## src/rtl/ship_ctrl.sv

```systemverilog
// Ship position controller: turns a bouncy quadrature encoder into a clamped,
// frame-synchronous horizontal sprite position for the renderer.
module ship_ctrl #(
    parameter int DEBOUNCE_CYCLES = 16,
    parameter int STEP_PX         = 4,
    parameter int X_MIN           = 0,
    parameter int X_MAX           = 576,
    parameter int X_INIT          = 288,
    parameter int Y_POS           = 400
) (
    input  logic       clk,
    input  logic       reset,
    input  logic       rota,
    input  logic       rotb,
    input  logic       frame_tick,
    output logic [9:0] ship_x,
    output logic [9:0] ship_y,
    output logic       moved,
    output logic       enc_err
);

    localparam int CW = $clog2(DEBOUNCE_CYCLES + 1);
    localparam logic [CW-1:0] CNT_LAST = CW'(DEBOUNCE_CYCLES - 1);
    localparam logic signed [11:0] STEP_S = 12'(STEP_PX);
    localparam logic signed [11:0] XMIN_S = 12'(X_MIN);
    localparam logic signed [11:0] XMAX_S = 12'(X_MAX);
    localparam logic [9:0] XMIN_V = 10'(X_MIN);
    localparam logic [9:0] XMAX_V = 10'(X_MAX);
    localparam logic [9:0] XINIT_V = 10'(X_INIT);
    localparam logic [9:0] YPOS_V = 10'(Y_POS);

    // Bit 1 is channel A, bit 0 is channel B throughout.
    logic [1:0]          sync_meta;
    logic [1:0]          sync_ab;
    logic [1:0]          filt_ab;
    logic [1:0]          prev_ab;
    logic [CW-1:0]       db_cnt [2];
    logic signed [2:0]   sub_cnt;
    logic signed [4:0]   pending;

    logic [1:0]          step_diff;
    logic                q_fwd;
    logic                q_rev;
    logic                q_bad;
    logic signed [2:0]   sub_next;
    logic                det_fwd;
    logic                det_rev;
    logic signed [4:0]   pend_base;
    logic signed [4:0]   pend_next;
    logic signed [11:0]  pend_ext;
    logic signed [11:0]  x_sum;
    logic [9:0]          x_new;

    // Position of a state along the clockwise Gray cycle 00->10->11->01.
    function automatic logic [1:0] gray_pos(input logic [1:0] ab);
        case (ab)
            2'b00:   gray_pos = 2'd0;
            2'b10:   gray_pos = 2'd1;
            2'b11:   gray_pos = 2'd2;
            default: gray_pos = 2'd3;
        endcase
    endfunction

    assign step_diff = gray_pos(filt_ab) - gray_pos(prev_ab);
    assign q_fwd     = (step_diff == 2'd1);
    assign q_rev     = (step_diff == 2'd3);
    assign q_bad     = (step_diff == 2'd2);

    always_comb begin
        sub_next = sub_cnt;
        det_fwd  = 1'b0;
        det_rev  = 1'b0;
        if (q_fwd) begin
            if (sub_cnt == 3'sd3) begin
                sub_next = 3'sd0;
                det_fwd  = 1'b1;
            end else begin
                sub_next = sub_cnt + 3'sd1;
            end
        end else if (q_rev) begin
            if (sub_cnt == -3'sd3) begin
                sub_next = 3'sd0;
                det_rev  = 1'b1;
            end else begin
                sub_next = sub_cnt - 3'sd1;
            end
        end
    end

    // A frame tick hands the old pending to the position update, so a detent
    // landing in that same cycle starts the new accumulation from zero.
    always_comb begin
        pend_base = frame_tick ? 5'sd0 : pending;
        pend_next = pend_base;
        if (det_fwd && pend_base != 5'sd15) begin
            pend_next = pend_base + 5'sd1;
        end else if (det_rev && pend_base != -5'sd15) begin
            pend_next = pend_base - 5'sd1;
        end
    end

    always_comb begin
        pend_ext = {{7{pending[4]}}, pending};
        x_sum    = $signed({2'b00, ship_x}) + pend_ext * STEP_S;
        if (x_sum < XMIN_S) begin
            x_new = XMIN_V;
        end else if (x_sum > XMAX_S) begin
            x_new = XMAX_V;
        end else begin
            x_new = x_sum[9:0];
        end
    end

    // Reset seeds the whole input chain from the live pins so release is quiet.
    always_ff @(posedge clk) begin
        if (!reset) begin
            sync_meta <= {rota, rotb};
            sync_ab   <= {rota, rotb};
            filt_ab   <= {rota, rotb};
            prev_ab   <= {rota, rotb};
            for (int i = 0; i < 2; i++) begin
                db_cnt[i] <= '0;
            end
            sub_cnt   <= 3'sd0;
            pending   <= 5'sd0;
            ship_x    <= XINIT_V;
            ship_y    <= YPOS_V;
            moved     <= 1'b0;
            enc_err   <= 1'b0;
        end else begin
            sync_meta <= {rota, rotb};
            sync_ab   <= sync_meta;
            for (int i = 0; i < 2; i++) begin
                if (sync_ab[i] != filt_ab[i]) begin
                    if (db_cnt[i] == CNT_LAST) begin
                        filt_ab[i] <= sync_ab[i];
                        db_cnt[i]  <= '0;
                    end else begin
                        db_cnt[i]  <= db_cnt[i] + CW'(1);
                    end
                end else begin
                    db_cnt[i] <= '0;
                end
            end
            prev_ab   <= filt_ab;
            sub_cnt   <= sub_next;
            pending   <= pend_next;
            ship_x    <= frame_tick ? x_new : ship_x;
            ship_y    <= YPOS_V;
            moved     <= frame_tick && (x_new != ship_x);
            enc_err   <= q_bad;
        end
    end

endmodule

```

## config.mk

```make
export PLATFORM = ihp-sg13g2
export DESIGN_NAME = ship_ctrl
export DESIGN_NICKNAME = d
export VERILOG_FILES = /design/src/rtl/ship_ctrl.sv
export SDC_FILE = /design/constraint.sdc
export NUM_CORES = 1
export LEC_CHECK = 0
export BUFFER_PORTS_ARGS = -buffer_cell sg13g2_buf_2
export CAP_MARGIN = 20
export CORE_ASPECT_RATIO = 1.75
export CORE_MARGIN = 22
export CORE_UTILIZATION = 45
export CTS_CLUSTER_DIAMETER = 100
export DETAILED_ROUTE_END_ITERATION = 7
export GPL_TIMING_DRIVEN = 0
export PLACE_DENSITY = 0.67
export SLEW_MARGIN = 10
export SYNTH_ARGS = -nofsm -noshare
export SYNTH_HDL_FRONTEND = slang
export SYNTH_SLANG_ARGS = --single-unit
```

## constraint.sdc

```tcl
create_clock -name clk -period 1.59 [get_ports clk]
set_clock_uncertainty 0.1 [all_clocks]
set_input_delay 0.477 -clock clk [delete_from_list [all_inputs] [get_ports clk]]
set_output_delay 0.477 -clock clk [all_outputs]
set_load 0.005 [all_outputs]
```

Word-level counts from Yosys, hierarchy flattened
Memories as Yosys holds them, arrays and structs flattened.
Cells that the tools add are included.
- output and inout bits: 22
- input port bits: 5
- RAM bits: 10
- memories: 1
- register bits: 28
- logic and storage cells: 107
- muxes and demuxes: 52
- add/sub/neg operators: 8
- reductions and logical operators: 8
- bitwise operators: 6
- eq/ne operators: 20
- magnitude comparators: 2
- memory list (name ; depth ; bits a word ; read ports ; clocked after memory_dff ; wr ports ; line ; source):
    db_cnt ; 2 ; 5 ; 2 ; 0 ; 2 ; 37 ; logic [CW-1:0] db_cnt [2];
- operators with widths (kind ; count):
    $mux 5 ; 9
    $mux 1 ; 32
    $mux 10 ; 2
    $add 11x7->12 ; 1
    $eq 2x2->1 const B ; 6
    $gt 12x11->1 const B ; 1
    $lt 12x1->1 const B ; 1
    $mux 3 ; 4
    $pmux 2 s3 ; 2
    $add 5x1->5 const B ; 2
    $eq 5x4->1 const B ; 2
    $ne 10x10->1 ; 1
    $ne 5x5->1 const B ; 2
    $ne 2x1->1 const B ; 4
    $eq 3x3->1 const B ; 2
    $mux 2 ; 3
    $or 1x1->1 ; 6
    $add 5x2->5 const B ; 1
    $sub 5x2->5 const B ; 1
    $logic_not 2->1 ; 2
    $reduce_and 2->1 ; 2
    $add 3x2->3 const B ; 1
    $logic_and 1x1->1 ; 3
    $sub 3x2->3 const B ; 1
    4 further kinds ; 5

Longest topological paths before layout
Gate-level depths: netlist of the first run.
- word-level depth: 9
- depth in mapped cells: 10

Least setup slack after synthesis of the first run
No wires, ideal clock.
- kind: reg-to-reg
- start point: reg pending[1]
- end point: reg moved
- required time: 1.367 ns
- setup slack: -0.040 ns
- stages on the path, launching flop included: 11
- data arrival time: 1.407 ns
- setup time: 0.123 ns
- cell sequence: dfrbpq_1 > buf_16 > a22oi_1 > or4_1 > a22oi_1 > buf_4 > nor4_1 > a221oi_1 > mux2_1 > o21ai_1 > o21ai_1
- cells in the longest elaborated chain, start to end: 6
- RTL lines (what ; line ; source):
    start, declared ; 39 ; logic signed [4:0] pending;
    start signal, assigned ; 147 ; pending <= pend_next;
    $add 11x7->12 * ; 104 ; x_sum = $signed({2'b00, ship_x}) + pend_ext * STEP_S;
    $gt 12x11->1 ; 107 ; end else if (x_sum > XMAX_S) begin
    $mux 10 ; 107 ;
    $mux 10 * ; 105 ; if (x_sum < XMIN_S) begin
    $ne 10x10->1 * ; 150 ; moved <= frame_tick && (x_new != ship_x);
    $logic_and 1x1->1 * ; 150 ;
    end signal, assigned ; 150 ;
    end, declared ; 18 ; output logic moved,
Every way passes the cells marked *; elsewhere a longest branch is shown, timed or not.
A chain may end at the register's enable or synchronous reset.

Worst setup path after layout of the first run
- start point: reg ship_x[2]
- end point: reg ship_x[2]
- cells in the longest elaborated chain, start to end: 4
- RTL lines (what ; line ; source):
    start, declared ; 16 ; output logic [9:0] ship_x,
    start signal, assigned ; 148 ; ship_x <= frame_tick ? x_new : ship_x;
    $add 11x7->12 * ; 104 ;
    $gt 12x11->1 ; 107 ;
    $mux 10 ; 107 ;
    $mux 10 * ; 105 ;
Marked as above.

==> results of run 1 <==
## what timing repair did
item / in CTS / in global routing
resized for setup: 29 / 27
pin swaps: 23 / 34
setup endpoints to repair: 15 / 15
hold endpoints to repair: 0 / 0
gates cloned: 0 / 0
setup buffers: 29 / 33
## critical path, delay by kind of cell, from the launching register on
kind	cells	cell delay [ns]
AOI/OAI and AO/OA	6	0.67
buffers and inverters	3	0.39
and+or+nand+nor	2	0.29
DFF	1	0.21
## stage by stage
stage	power (mW)	instances	cell area (µm²)	TNS, ns	hold WS (ns)
global route	2.35	464	6060	-2.31	0.197
CTS	2.22	442	5790	-1.01	0.188
floorplan	1.66	368	5080	-0.0226	0.163
finish	2.25	464	6060	-1.44	0.183
detailed placement	1.73	400	5340	-5.82	0.175
global placement	1.72	384	5230	-3.05	0.172
## cells by family after synthesis
logic type	share of synthesized area (%)
multiplexers	3.11
buffers and inverters	8.01
AND/OR/NAND/NOR	26.8
flip-flops	39.3
AO/OA/AOI/OAI	15.0
other	0.307
XOR/XNOR	7.36
## final timing paths
check                 endpoint  slack (ns)  cells past startpoint          from
hold reg to reg   db_cnt[1][4]        0.18                      1  db_cnt[1][4]
hold / removal    db_cnt[1][4]        0.18                      1  db_cnt[1][4]
setup / recovery     ship_x[2]       -0.19                     11     ship_x[2]
setup reg to reg     ship_x[2]       -0.19                     11     ship_x[2]
## sequential cells by signal, indices dropped and copies added, names as in the netlist
register / count
sync_meta: 2
db_cnt: 10
pending: 5
prev_ab: 2
sync_ab: 2
ship_x: 10
moved: 1
filt_ab: 2
sub_cnt: 3
enc_err: 1
## layout by cell type, fill, tap and decap left out, types with 6 or more instances in the layout
master    netlist  final
a21o_1         10      9
a21oi_1        12      9
a221oi_1        8      8
and2_1         13     12
buf_1          14     64
buf_2           2     32
buf_4           7     16
buf_8           2      8
dfrbpq_1       38     31
dfrbpq_2        0      7
inv_1          12     13
mux2_1          7      7
nand2_1        22     19
nand2b_1        6      6
nand3_1         9      9
nor2_1         47     40
nor2_2          0      7
nor3_1         10      8
o21ai_1        32     32
tiehi           1     41
tielo           1      7
xnor2_1        12     12
xor2_1         12     12
## power breakdown
| part | internal [mW] | switching, mW |
|---|---|---|
| clock | 0.246 | 0.233 |
| combinational | 0.177 | 0.175 |
| sequential | 1.37 | 0.0501 |
| total | 1.80 | 0.458 |
## layout make-up
type | count | area, µm²
buffer | 23 | 240
clock inverter | 2 | 10.9
timing repair buffer | 83 | 769
fill | 609 | 4170
tie | 48 | 348
inverter | 12 | 67.1
clock buffer | 14 | 167
multi-input combinational | 244 | 2580
sequential | 38 | 1870
## metal layers
layer,share of wire [%],vias up,GRT usage (%)
Metal1,-,1355,-
Metal2,58,1131,19.3
Metal3,32,147,7.26
Metal4,10,2,0.710
Metal5,0.010,-,0
==> reports/metrics.cfg, run 1 <==
[run_status]
status=finished with violations
violations=setup timing

[sta]
worst_pin_slew_ns=0.237
fmax_mhz=562
fin_ws_ns=-0.191
drv_fanout=0
setup_viol=10
slew-limit-headroom_pct=90.6
min_period_over_period_pct=112
finalHoldViolCount=0
rsz0062_at_grt=true
fin_crit_ns=1.78
slew_viol_final=0

[power_and_ir_drop]
pwr_density_cell_nw_per_um2=372
vdd.ir_drop.worst_mv=7.81
p_leak_nw=281

[cells_and_area]
antenna_cells=0
drive_gt1_share_pct=19.4
fin_nets=464
fin_util_pct=59.2
area_growth_pct=28.0

[synthesis]
yosysSeqAreaShare_pct=39.3
synth_commonest_cells=nor2_1 (47), dfrbpq_1 (38), o21ai_1 (32)
synth_top_cells_by_area=dfrbpq_1 (39%), nor2_1 (7.2%), o21ai_1 (6.1%)
synth_top_flop_cell=dfrbpq_1
syn_area_per_cell_um2=14.7
syn_inst=322
synth.top_cell.area_share_pct=39.3
yosysTopAreaCell=dfrbpq_1
yosys_warnings=1
synth_seq_cells=38
yosysMostFrequentCell=nor2_1
syn_area_um2=4730
synthDistinctLibCells=36

[drt]
first_iter_violations=191
wl_um=9980
metal3_length_um=3240
drtAntennaViolNets=0
wl_per_cell_um=21.5
num_vias=2635
post-route-drc-count=0
wl_metal4_um=999
via_per_inst=5.68
first_pass_iters=4
wl_metal2_um=5740

[global_routing]
antenna_found_initial=0
grt_overflow=0
grt_max_degree=9
gr-usage-all-layers_pct=6.40
grt_pass1_wl_um=15100
grt_pass1_vias=2392

[clock_network]
clock_latency_ns=0.23
clockBufferDepth=2
ctsHoldBuffers=0
clk_pin_slew_worst_paths_ns=0.04
cts_root_buf=buf_4
cts_sinks=38
h-tree-depth=3
cts_tree=built
numCtsBuffers=9

[placed_design]
place_hpwl_um=7090
gp_congestion=0.483
port_buffers=16
pre_cts_ws_ns=-0.650

[critical_path]
timing.critical_path.arrival_ns=1.80
cpPeakStageDelay_ns=0.25
path_class=flop to flop
cp_data_required_time_ns=1.61
slowest_stage=or4_1
crit_fanout=5
worstSetupEndpointType=flop
path_cells=a22oi_1, or4_1, a22oi_1, buf_2, o21ai_1, o21ai_1, a22oi_1, buf_2, o21ai_1, buf_2, nor2_2
crit_path_start_kind=flop

[floorplan]
die_h_um=180
start_util_pct=46.3
die_w_um=122
taps=0
core-area_um2=10200
fp.dieArea_um2=21800
ioPinCount=27
rows=35

[flow_run]
drv_cap=0

[min_path]
hp-class=flop to flop

No activity file was read; power rests on OpenSTA's default activity.
==> run 2: changes to the inputs <==
Settings changed: CAP_MARGIN 20 to unset, CORE_UTILIZATION 45 to 40, GPL_TIMING_DRIVEN 0 to unset, PLACE_DENSITY 0.67 to unset.
==> run 2 against run 1 <==
  * The flow still finishes with violations (setup timing)
  * Power up 6.9%
  * Sequential power about the same
  * Clock power up 41%
  * Critical endpoint is now ship_x[4]
  * Final area down 5.3%
==> reports/metrics.cfg, run 2 (synthesis gave the netlist of run 1 again) <==
[floorplan]
taps=0  ; unchanged
ioPinCount=27  ; unchanged
fp.dieArea_um2=23700  ; was 21,800 µm²
start_util_pct=41.2  ; was 46.3%
die_h_um=188  ; was 180 µm
die_w_um=126  ; was 122 µm
rows=37  ; was 35
core-area_um2=11500  ; was 10,200 µm²

[cells_and_area]
nFillCells=709  ; was 609
drive_gt1_share_pct=15.2  ; was 19.4%
fin_util_pct=50.0  ; was 59.2%
postLayoutCellArea_um2=5740  ; was 6060 µm²
seqCellArea_um2=1880  ; was 1870 µm²
fin_nets=440  ; was 464
top_regs=db_cnt x10, ship_x x10, pending x5  ; unchanged
antenna_cells=0  ; unchanged
area_growth_pct=21.2  ; was 28.0%
mostFrequentLayoutCells=nor2_1 (46), buf_1 (46), tiehi (41), buf_2 (33), o21ai_1 (32)  ; was buf_1 (64), tiehi (41), nor2_1 (40), buf_2 (32), o21ai_1 (32)
multi_input_area_um2=2530  ; was 2580 µm²

[sta]
rsz0062_at_grt=true  ; unchanged
slew_viol_final=0  ; unchanged
fin_setup_tns_ns=-0.00442  ; was -1.44 ns
slew-limit-headroom_pct=90.4  ; was 90.6%
setup_viol=2  ; was 10
fmax_mhz=628  ; was 562 MHz
fin_crit_ns=1.59  ; was 1.78 ns
fin_ws_ns=-0.00309  ; was -0.191 ns
finalHoldViolCount=0  ; unchanged
drv_fanout=0  ; unchanged
worst_pin_slew_ns=0.240  ; was 0.237 ns
min_period_over_period_pct=100  ; was 112%

[global_routing]
busiest_layer=Metal2  ; unchanged
grt_max_degree=9  ; unchanged
grt_pass1_wl_um=14500  ; was 15,100 µm
antenna_found_initial=0  ; unchanged
use_metal3_pct=6.40  ; was 7.26%
grt_overflow=0  ; unchanged
gr-usage-all-layers_pct=5.57  ; was 6.40%
grt_util_metal4_pct=0.194  ; was 0.710%
grtUsagemetal2_pct=17.0  ; was 19.3%
grt_pass1_vias=2328  ; was 2,392

[flow_run]
drv_cap=0  ; unchanged

[clock_network]
h-tree-depth=3  ; unchanged
clockBufferDepth=2  ; unchanged
cts_sinks=38  ; unchanged
ctsHoldBuffers=0  ; unchanged
numCtsBuffers=9  ; unchanged
clk_pin_slew_worst_paths_ns=0.03  ; was 0.04 ns
cts_tree=built  ; unchanged
cts_root_buf=buf_8  ; was buf_4
clock_latency_ns=0.17  ; was 0.23 ns

[power_and_ir_drop]
vdd.ir_drop.worst_mv=7.74  ; was 7.81 mV
finalPower_mw=2.41  ; was 2.25 mW
p_leak_nw=379  ; was 281 nW
pwr_density_cell_nw_per_um2=420  ; was 372 nW/µm²

[critical_path]
worstSetupEndpointType=flop  ; unchanged
path_class=flop to flop  ; unchanged
timing.critical_path.arrival_ns=1.55  ; was 1.80 ns
crit_path_start_kind=flop  ; unchanged
crit_fanout=5  ; unchanged
cp_data_required_time_ns=1.55  ; was 1.61 ns

[drt]
wl_um=9490  ; was 9980 µm
drtAntennaViolNets=0  ; unchanged
first_pass_iters=4  ; unchanged
first_iter_violations=181  ; was 191
via_per_inst=5.71  ; was 5.68
num_vias=2486  ; was 2,635
post-route-drc-count=0  ; unchanged
wl_per_cell_um=21.8  ; was 21.5 µm

[run_status]
status=finished with violations  ; unchanged
violations=setup timing  ; unchanged

[min_path]
hp-class=flop to flop  ; unchanged

[placed_design]
dpl-instance-area_um2=5320  ; was 5340 µm²
port_buffers=16  ; unchanged
gp_congestion=0.488  ; was 0.483
place_hpwl_um=7600  ; was 7090 µm

[run 2: cell count changes in the layout (fill, tap and decap cells not counted), sizes merged]
cell,delta
buf,-29
[run 2: metrics by stage]
stage	setup slack, ns	cells	hold WS (ns)
2_1_floorplan	-0.0226	368	0.163
3_3_place_gp	-0.0207	413	0.170
3_5_place_dp	-0.0767	413	0.172
4_1_cts	0.0000909	430	0.183
5_1_grt	-0.0873	435	0.184
6_report	-0.00309	435	0.180
[run 2: final timing paths]
check	startpoint	to	slack, ns	cells after the start
max	pending[1]	ship_x[4]	-0.003	12
min	ship_x[0]	ship_x[0]	0.18	2
max reg2reg	pending[1]	ship_x[4]	-0.003	12
min reg2reg	ship_x[0]	ship_x[0]	0.18	2
[run 2: worst max-delay path, cell delays in order, from the launching register on]
cell,delay [ns]
dfrbpq_2,0.19
a22oi_1,0.10
or3_2,0.21
a22oi_1,0.08
buf_2,0.12
buf_1,0.08
o21ai_1,0.06
o21ai_1,0.11
a22oi_1,0.09
buf_2,0.11
o21ai_1,0.08
buf_2,0.11
nor2_1,0.04
[run 2: final cells by class]
| class | count | area share [%] |
|---|---|---|
| inverters | 12 | 1.14 |
| tie cells | 48 | 6.07 |
| flip-flops and latches | 38 | 32.7 |
| multi-input cells | 244 | 44.1 |
| repair buffers | 82 | 12.1 |
| clock inverters | 2 | 0.190 |
| clock buffers | 9 | 3.70 |
[run 2: per-layer routing]
metal,wire length (µm),share of wire (%)
Metal5,0,0
Metal4,860,9.1
Metal3,3060,32
Metal2,5570,59
[run 2: timing repair]
| action | 4_1_cts | 5_1_grt |
|---|---|---|
| setup endpoints to repair | 7 | 14 |
| resized for setup | 7 | 18 |
| setup buffers | 6 | 5 |
| pin swaps | 9 | 20 |
[run 2: report_power, final]
group	internal, mW	total (mW)	switching [mW]
Clock	0.418	0.677	0.258
Sequential	1.38	1.43	0.0536
Combinational	0.141	0.300	0.159
Total	1.94	2.41	0.471
==> run 3: changes to the inputs <==
Settings changed: CTS_BUF_LIST set to sg13g2_buf_16.
==> run 3 against run 2 <==
  * The flow still finishes with violations (setup timing)
  * Die area is the same
  * Wire length is 0.55% higher
  * Combinational power barely moved
  * Critical path type unchanged
  * Largest cell class unchanged
==> reports/metrics.cfg, run 3 (synthesis gave the netlist of run 1 again) <==
[run_status]
status=finished with violations  ; unchanged
violations=setup timing  ; unchanged

[power_and_ir_drop]
power_switching_uw=524  ; was 471 µW
pwr-share-seq_pct=50.0  ; was 59.4%
clockPowerShare_pct=39.6  ; was 28.1%
pwr_density_cell_nw_per_um2=484  ; was 420 nW/µm²
p_int_mw=2.34  ; was 1.94 mW
p_leak_nw=374  ; was 379 nW
pwr-share-comb_pct=10.4  ; was 12.5%
vdd.ir_drop.worst_mv=5.87  ; was 7.74 mV
swShare_pct=18.3  ; was 19.6%

[floorplan]
taps=0  ; unchanged
die_h_um=188  ; unchanged
start_util_pct=41.2  ; unchanged
die_w_um=126  ; unchanged
rows=37  ; unchanged
fp.dieArea_um2=23700  ; unchanged
core-area_um2=11500  ; unchanged
ioPinCount=27  ; unchanged

[drt]
first_pass_iters=4  ; unchanged
wl_metal4_um=838  ; was 860 µm
drtAntennaViolNets=0  ; unchanged
first_iter_violations=170  ; was 181
num_vias=2511  ; was 2,486
metal3_length_um=3130  ; was 3060 µm
wl_um=9540  ; was 9490 µm
post-route-drc-count=0  ; unchanged
via_per_inst=5.80  ; was 5.71
wl_per_cell_um=22.0  ; was 21.8 µm
wl_metal2_um=5570  ; about the same

[cells_and_area]
area_growth_pct=25.2  ; was 21.2%
multi_input_area_um2=2550  ; was 2530 µm²
seqCellArea_um2=1870  ; was 1880 µm²
antenna_cells=0  ; unchanged
nFillCells=691  ; was 709
drive_gt1_share_pct=15.2  ; about the same
fin_nets=438  ; was 440
final_cells=433  ; was 435
layout_commonest_cell=buf_1
top_regs=db_cnt x10, ship_x x10, pending x5  ; unchanged
mostFrequentLayoutCells=buf_1 (48), nor2_1 (41), tiehi (41), o21ai_1 (32), dfrbpq_1 (31)  ; was nor2_1 (46), buf_1 (46), tiehi (41), buf_2 (33), o21ai_1 (32)

[sta]
fin_ws_ns=-0.0472  ; was -0.00309 ns
fin_crit_ns=1.64  ; was 1.59 ns
worst_pin_slew_ns=0.238  ; was 0.240 ns
drv_fanout=0  ; unchanged
fin_hold_ws_ns=0.179  ; was 0.180 ns
slew-limit-headroom_pct=90.5  ; was 90.4%
finalHoldViolCount=0  ; unchanged
setup_viol=6  ; was 2
rsz0062_at_grt=true  ; unchanged
slew_viol_final=0  ; unchanged
min_period_over_period_pct=103  ; was 100%
fmax_mhz=611  ; was 628 MHz

[placed_design]
gp_congestion=0.488  ; unchanged
place_hpwl_um=7600  ; unchanged
pre_cts_ws_ns=-0.0767  ; unchanged
dp_cells=413  ; unchanged
port_buffers=16  ; unchanged

[global_routing]
grt_pass1_vias=2342  ; was 2,328
grt_overflow=0  ; unchanged
grt_max_degree=9  ; unchanged
grt_pass1_wl_um=14500  ; about the same
gr-usage-all-layers_pct=5.54  ; was 5.57%
antenna_found_initial=0  ; unchanged

[clock_network]
numCtsBuffers=9  ; unchanged
clockBufferDepth=2  ; unchanged
ctsHoldBuffers=0  ; unchanged
cts_sinks=38  ; unchanged
cts_tree=built  ; unchanged
cts_root_buf=buf_16  ; was buf_8
clk_pin_slew_worst_paths_ns=0.02  ; was 0.03 ns
h-tree-depth=3  ; unchanged
clock_latency_ns=0.16  ; was 0.17 ns

[critical_path]
r2r_setup_slack_ns=-0.05  ; was -0.003 ns
cpPeakStageDelay_ns=0.22  ; was 0.21 ns
reg2reg_depth=11  ; was 12
r2r-end=ship_x[2]  ; was ship_x[4]
cpLargestDelayFamily=compound AO/OA/AOI/OAI gates  ; unchanged
path_cells=a22oi_1, or3_2, buf_1, a221oi_1, o21ai_1, o21ai_1, a22oi_1, buf_2, o21ai_1, buf_2, nor2_2  ; was a22oi_1, or3_2, a22oi_1, buf_2, buf_1, o21ai_1, o21ai_1, a22oi_1, buf_2, o21ai_1, buf_2, nor2_1
worstSetupEndpointType=flop  ; unchanged
path_class=flop to flop  ; unchanged
crit_path_start_kind=flop  ; unchanged
timing.critical_path.arrival_ns=1.58  ; was 1.55 ns
r2r-start=pending[1]  ; unchanged
crit_top_cell=o21ai_1
critPathBufInv=3  ; was 4
crit_fanout=4  ; was 5
slowest_stage=a221oi_1  ; was or3_2
cp_data_required_time_ns=1.53  ; was 1.55 ns

[min_path]
min_to=db_cnt[0][4]  ; was ship_x[0]
holdPathStages=1  ; was 2
worstHoldStart=db_cnt[0][4]  ; was ship_x[0]
hp-class=flop to flop  ; unchanged

[flow_run]
drv_cap=0  ; unchanged

-- run 3: changes by cell type in the layout (fill, tap and decap cells not counted) --
| cell | previous run | this run |
|---|---|---|
| dfrbpq_2 | 8 | 7 |
| buf_2 | 33 | 29 |
| nor3_1 | 8 | 9 |
| nor3_2 | 2 | 1 |
| a21oi_1 | 12 | 11 |
| nor2_2 | 1 | 6 |
| nor2_1 | 46 | 41 |
| dfrbpq_1 | 30 | 31 |
| buf_1 | 46 | 48 |
| buf_8 | 11 | 2 |
| buf_16 | 0 | 9 |
| a21oi_2 | 1 | 2 |
-- run 3: power by group through the flow --
stage                     clock network [mW]  registers (mW)  logic (mW)
after floorplan                            0            1.43       0.232
after global placement                     0            1.44       0.281
after detailed placement                   0            1.44       0.286
after CTS                               1.16            1.43       0.291
after global routing                    1.19            1.44       0.329
final                                   1.14            1.43       0.298
-- run 3: cell type report --
type                            instances  share of cell area, %
Clock inverter                          2                  0.184
Inverter                               12                   1.10
Tie cell                               48                   5.88
Multi-Input combinational cell        244                   43.0
Timing Repair Buffer                   80                   11.4
Clock buffer                            9                   6.89
Sequential cell                        38                   31.6
-- run 3: worst register-to-register path: cells and delay by family (launching register included) --
family	cells	stage delay (ns)
AOI/OAI and AO/OA	6	0.66
buffers and inverters	3	0.30
DFF	1	0.20
and+or+nand+nor	2	0.25
-- run 3: worst max-delay path by stage --
stage | cells after the start | startpoint | slack [ns] | endpoint
floorplan | 10 | pending[1] | -0.02 | moved
global placement | 9 | pending[1] | -0.02 | ship_x[4]
detailed placement | 9 | pending[1] | -0.08 | moved
CTS | 10 | pending[1] | 0.0002 | ship_x[1]
global route | 9 | pending[1] | -0.14 | moved
finish | 11 | pending[1] | -0.05 | ship_x[2]
-- run 3: metrics by stage --
stage	total power [mW]	utilization (%)	instance area, µm²	TNS, ns
3_5_place_dp	1.73	46.3	5320	-0.284
3_3_place_gp	1.72	46.3	5320	-0.0586
2_1_floorplan	1.66	-	5080	-0.0226
5_1_grt	2.96	51.6	5930	-1.00
6_report	2.87	51.6	5930	-0.223
4_1_cts	2.88	50.5	5790	0
-- run 3: routing by layer --
metal	track usage (%)	vias up	part of all wire (%)
Metal5	0	-	0
Metal2	16.7	1095	58
Metal3	6.37	112	33
Metal4	0.311	0	8.8
Metal1	-	1304	-
-- run 3: what timing repair did --
item / in CTS / in global routing
pin swaps: 10 / 27
resized for setup: 7 / 20
setup buffers: 3 / 6
setup endpoints to repair: 7 / 14
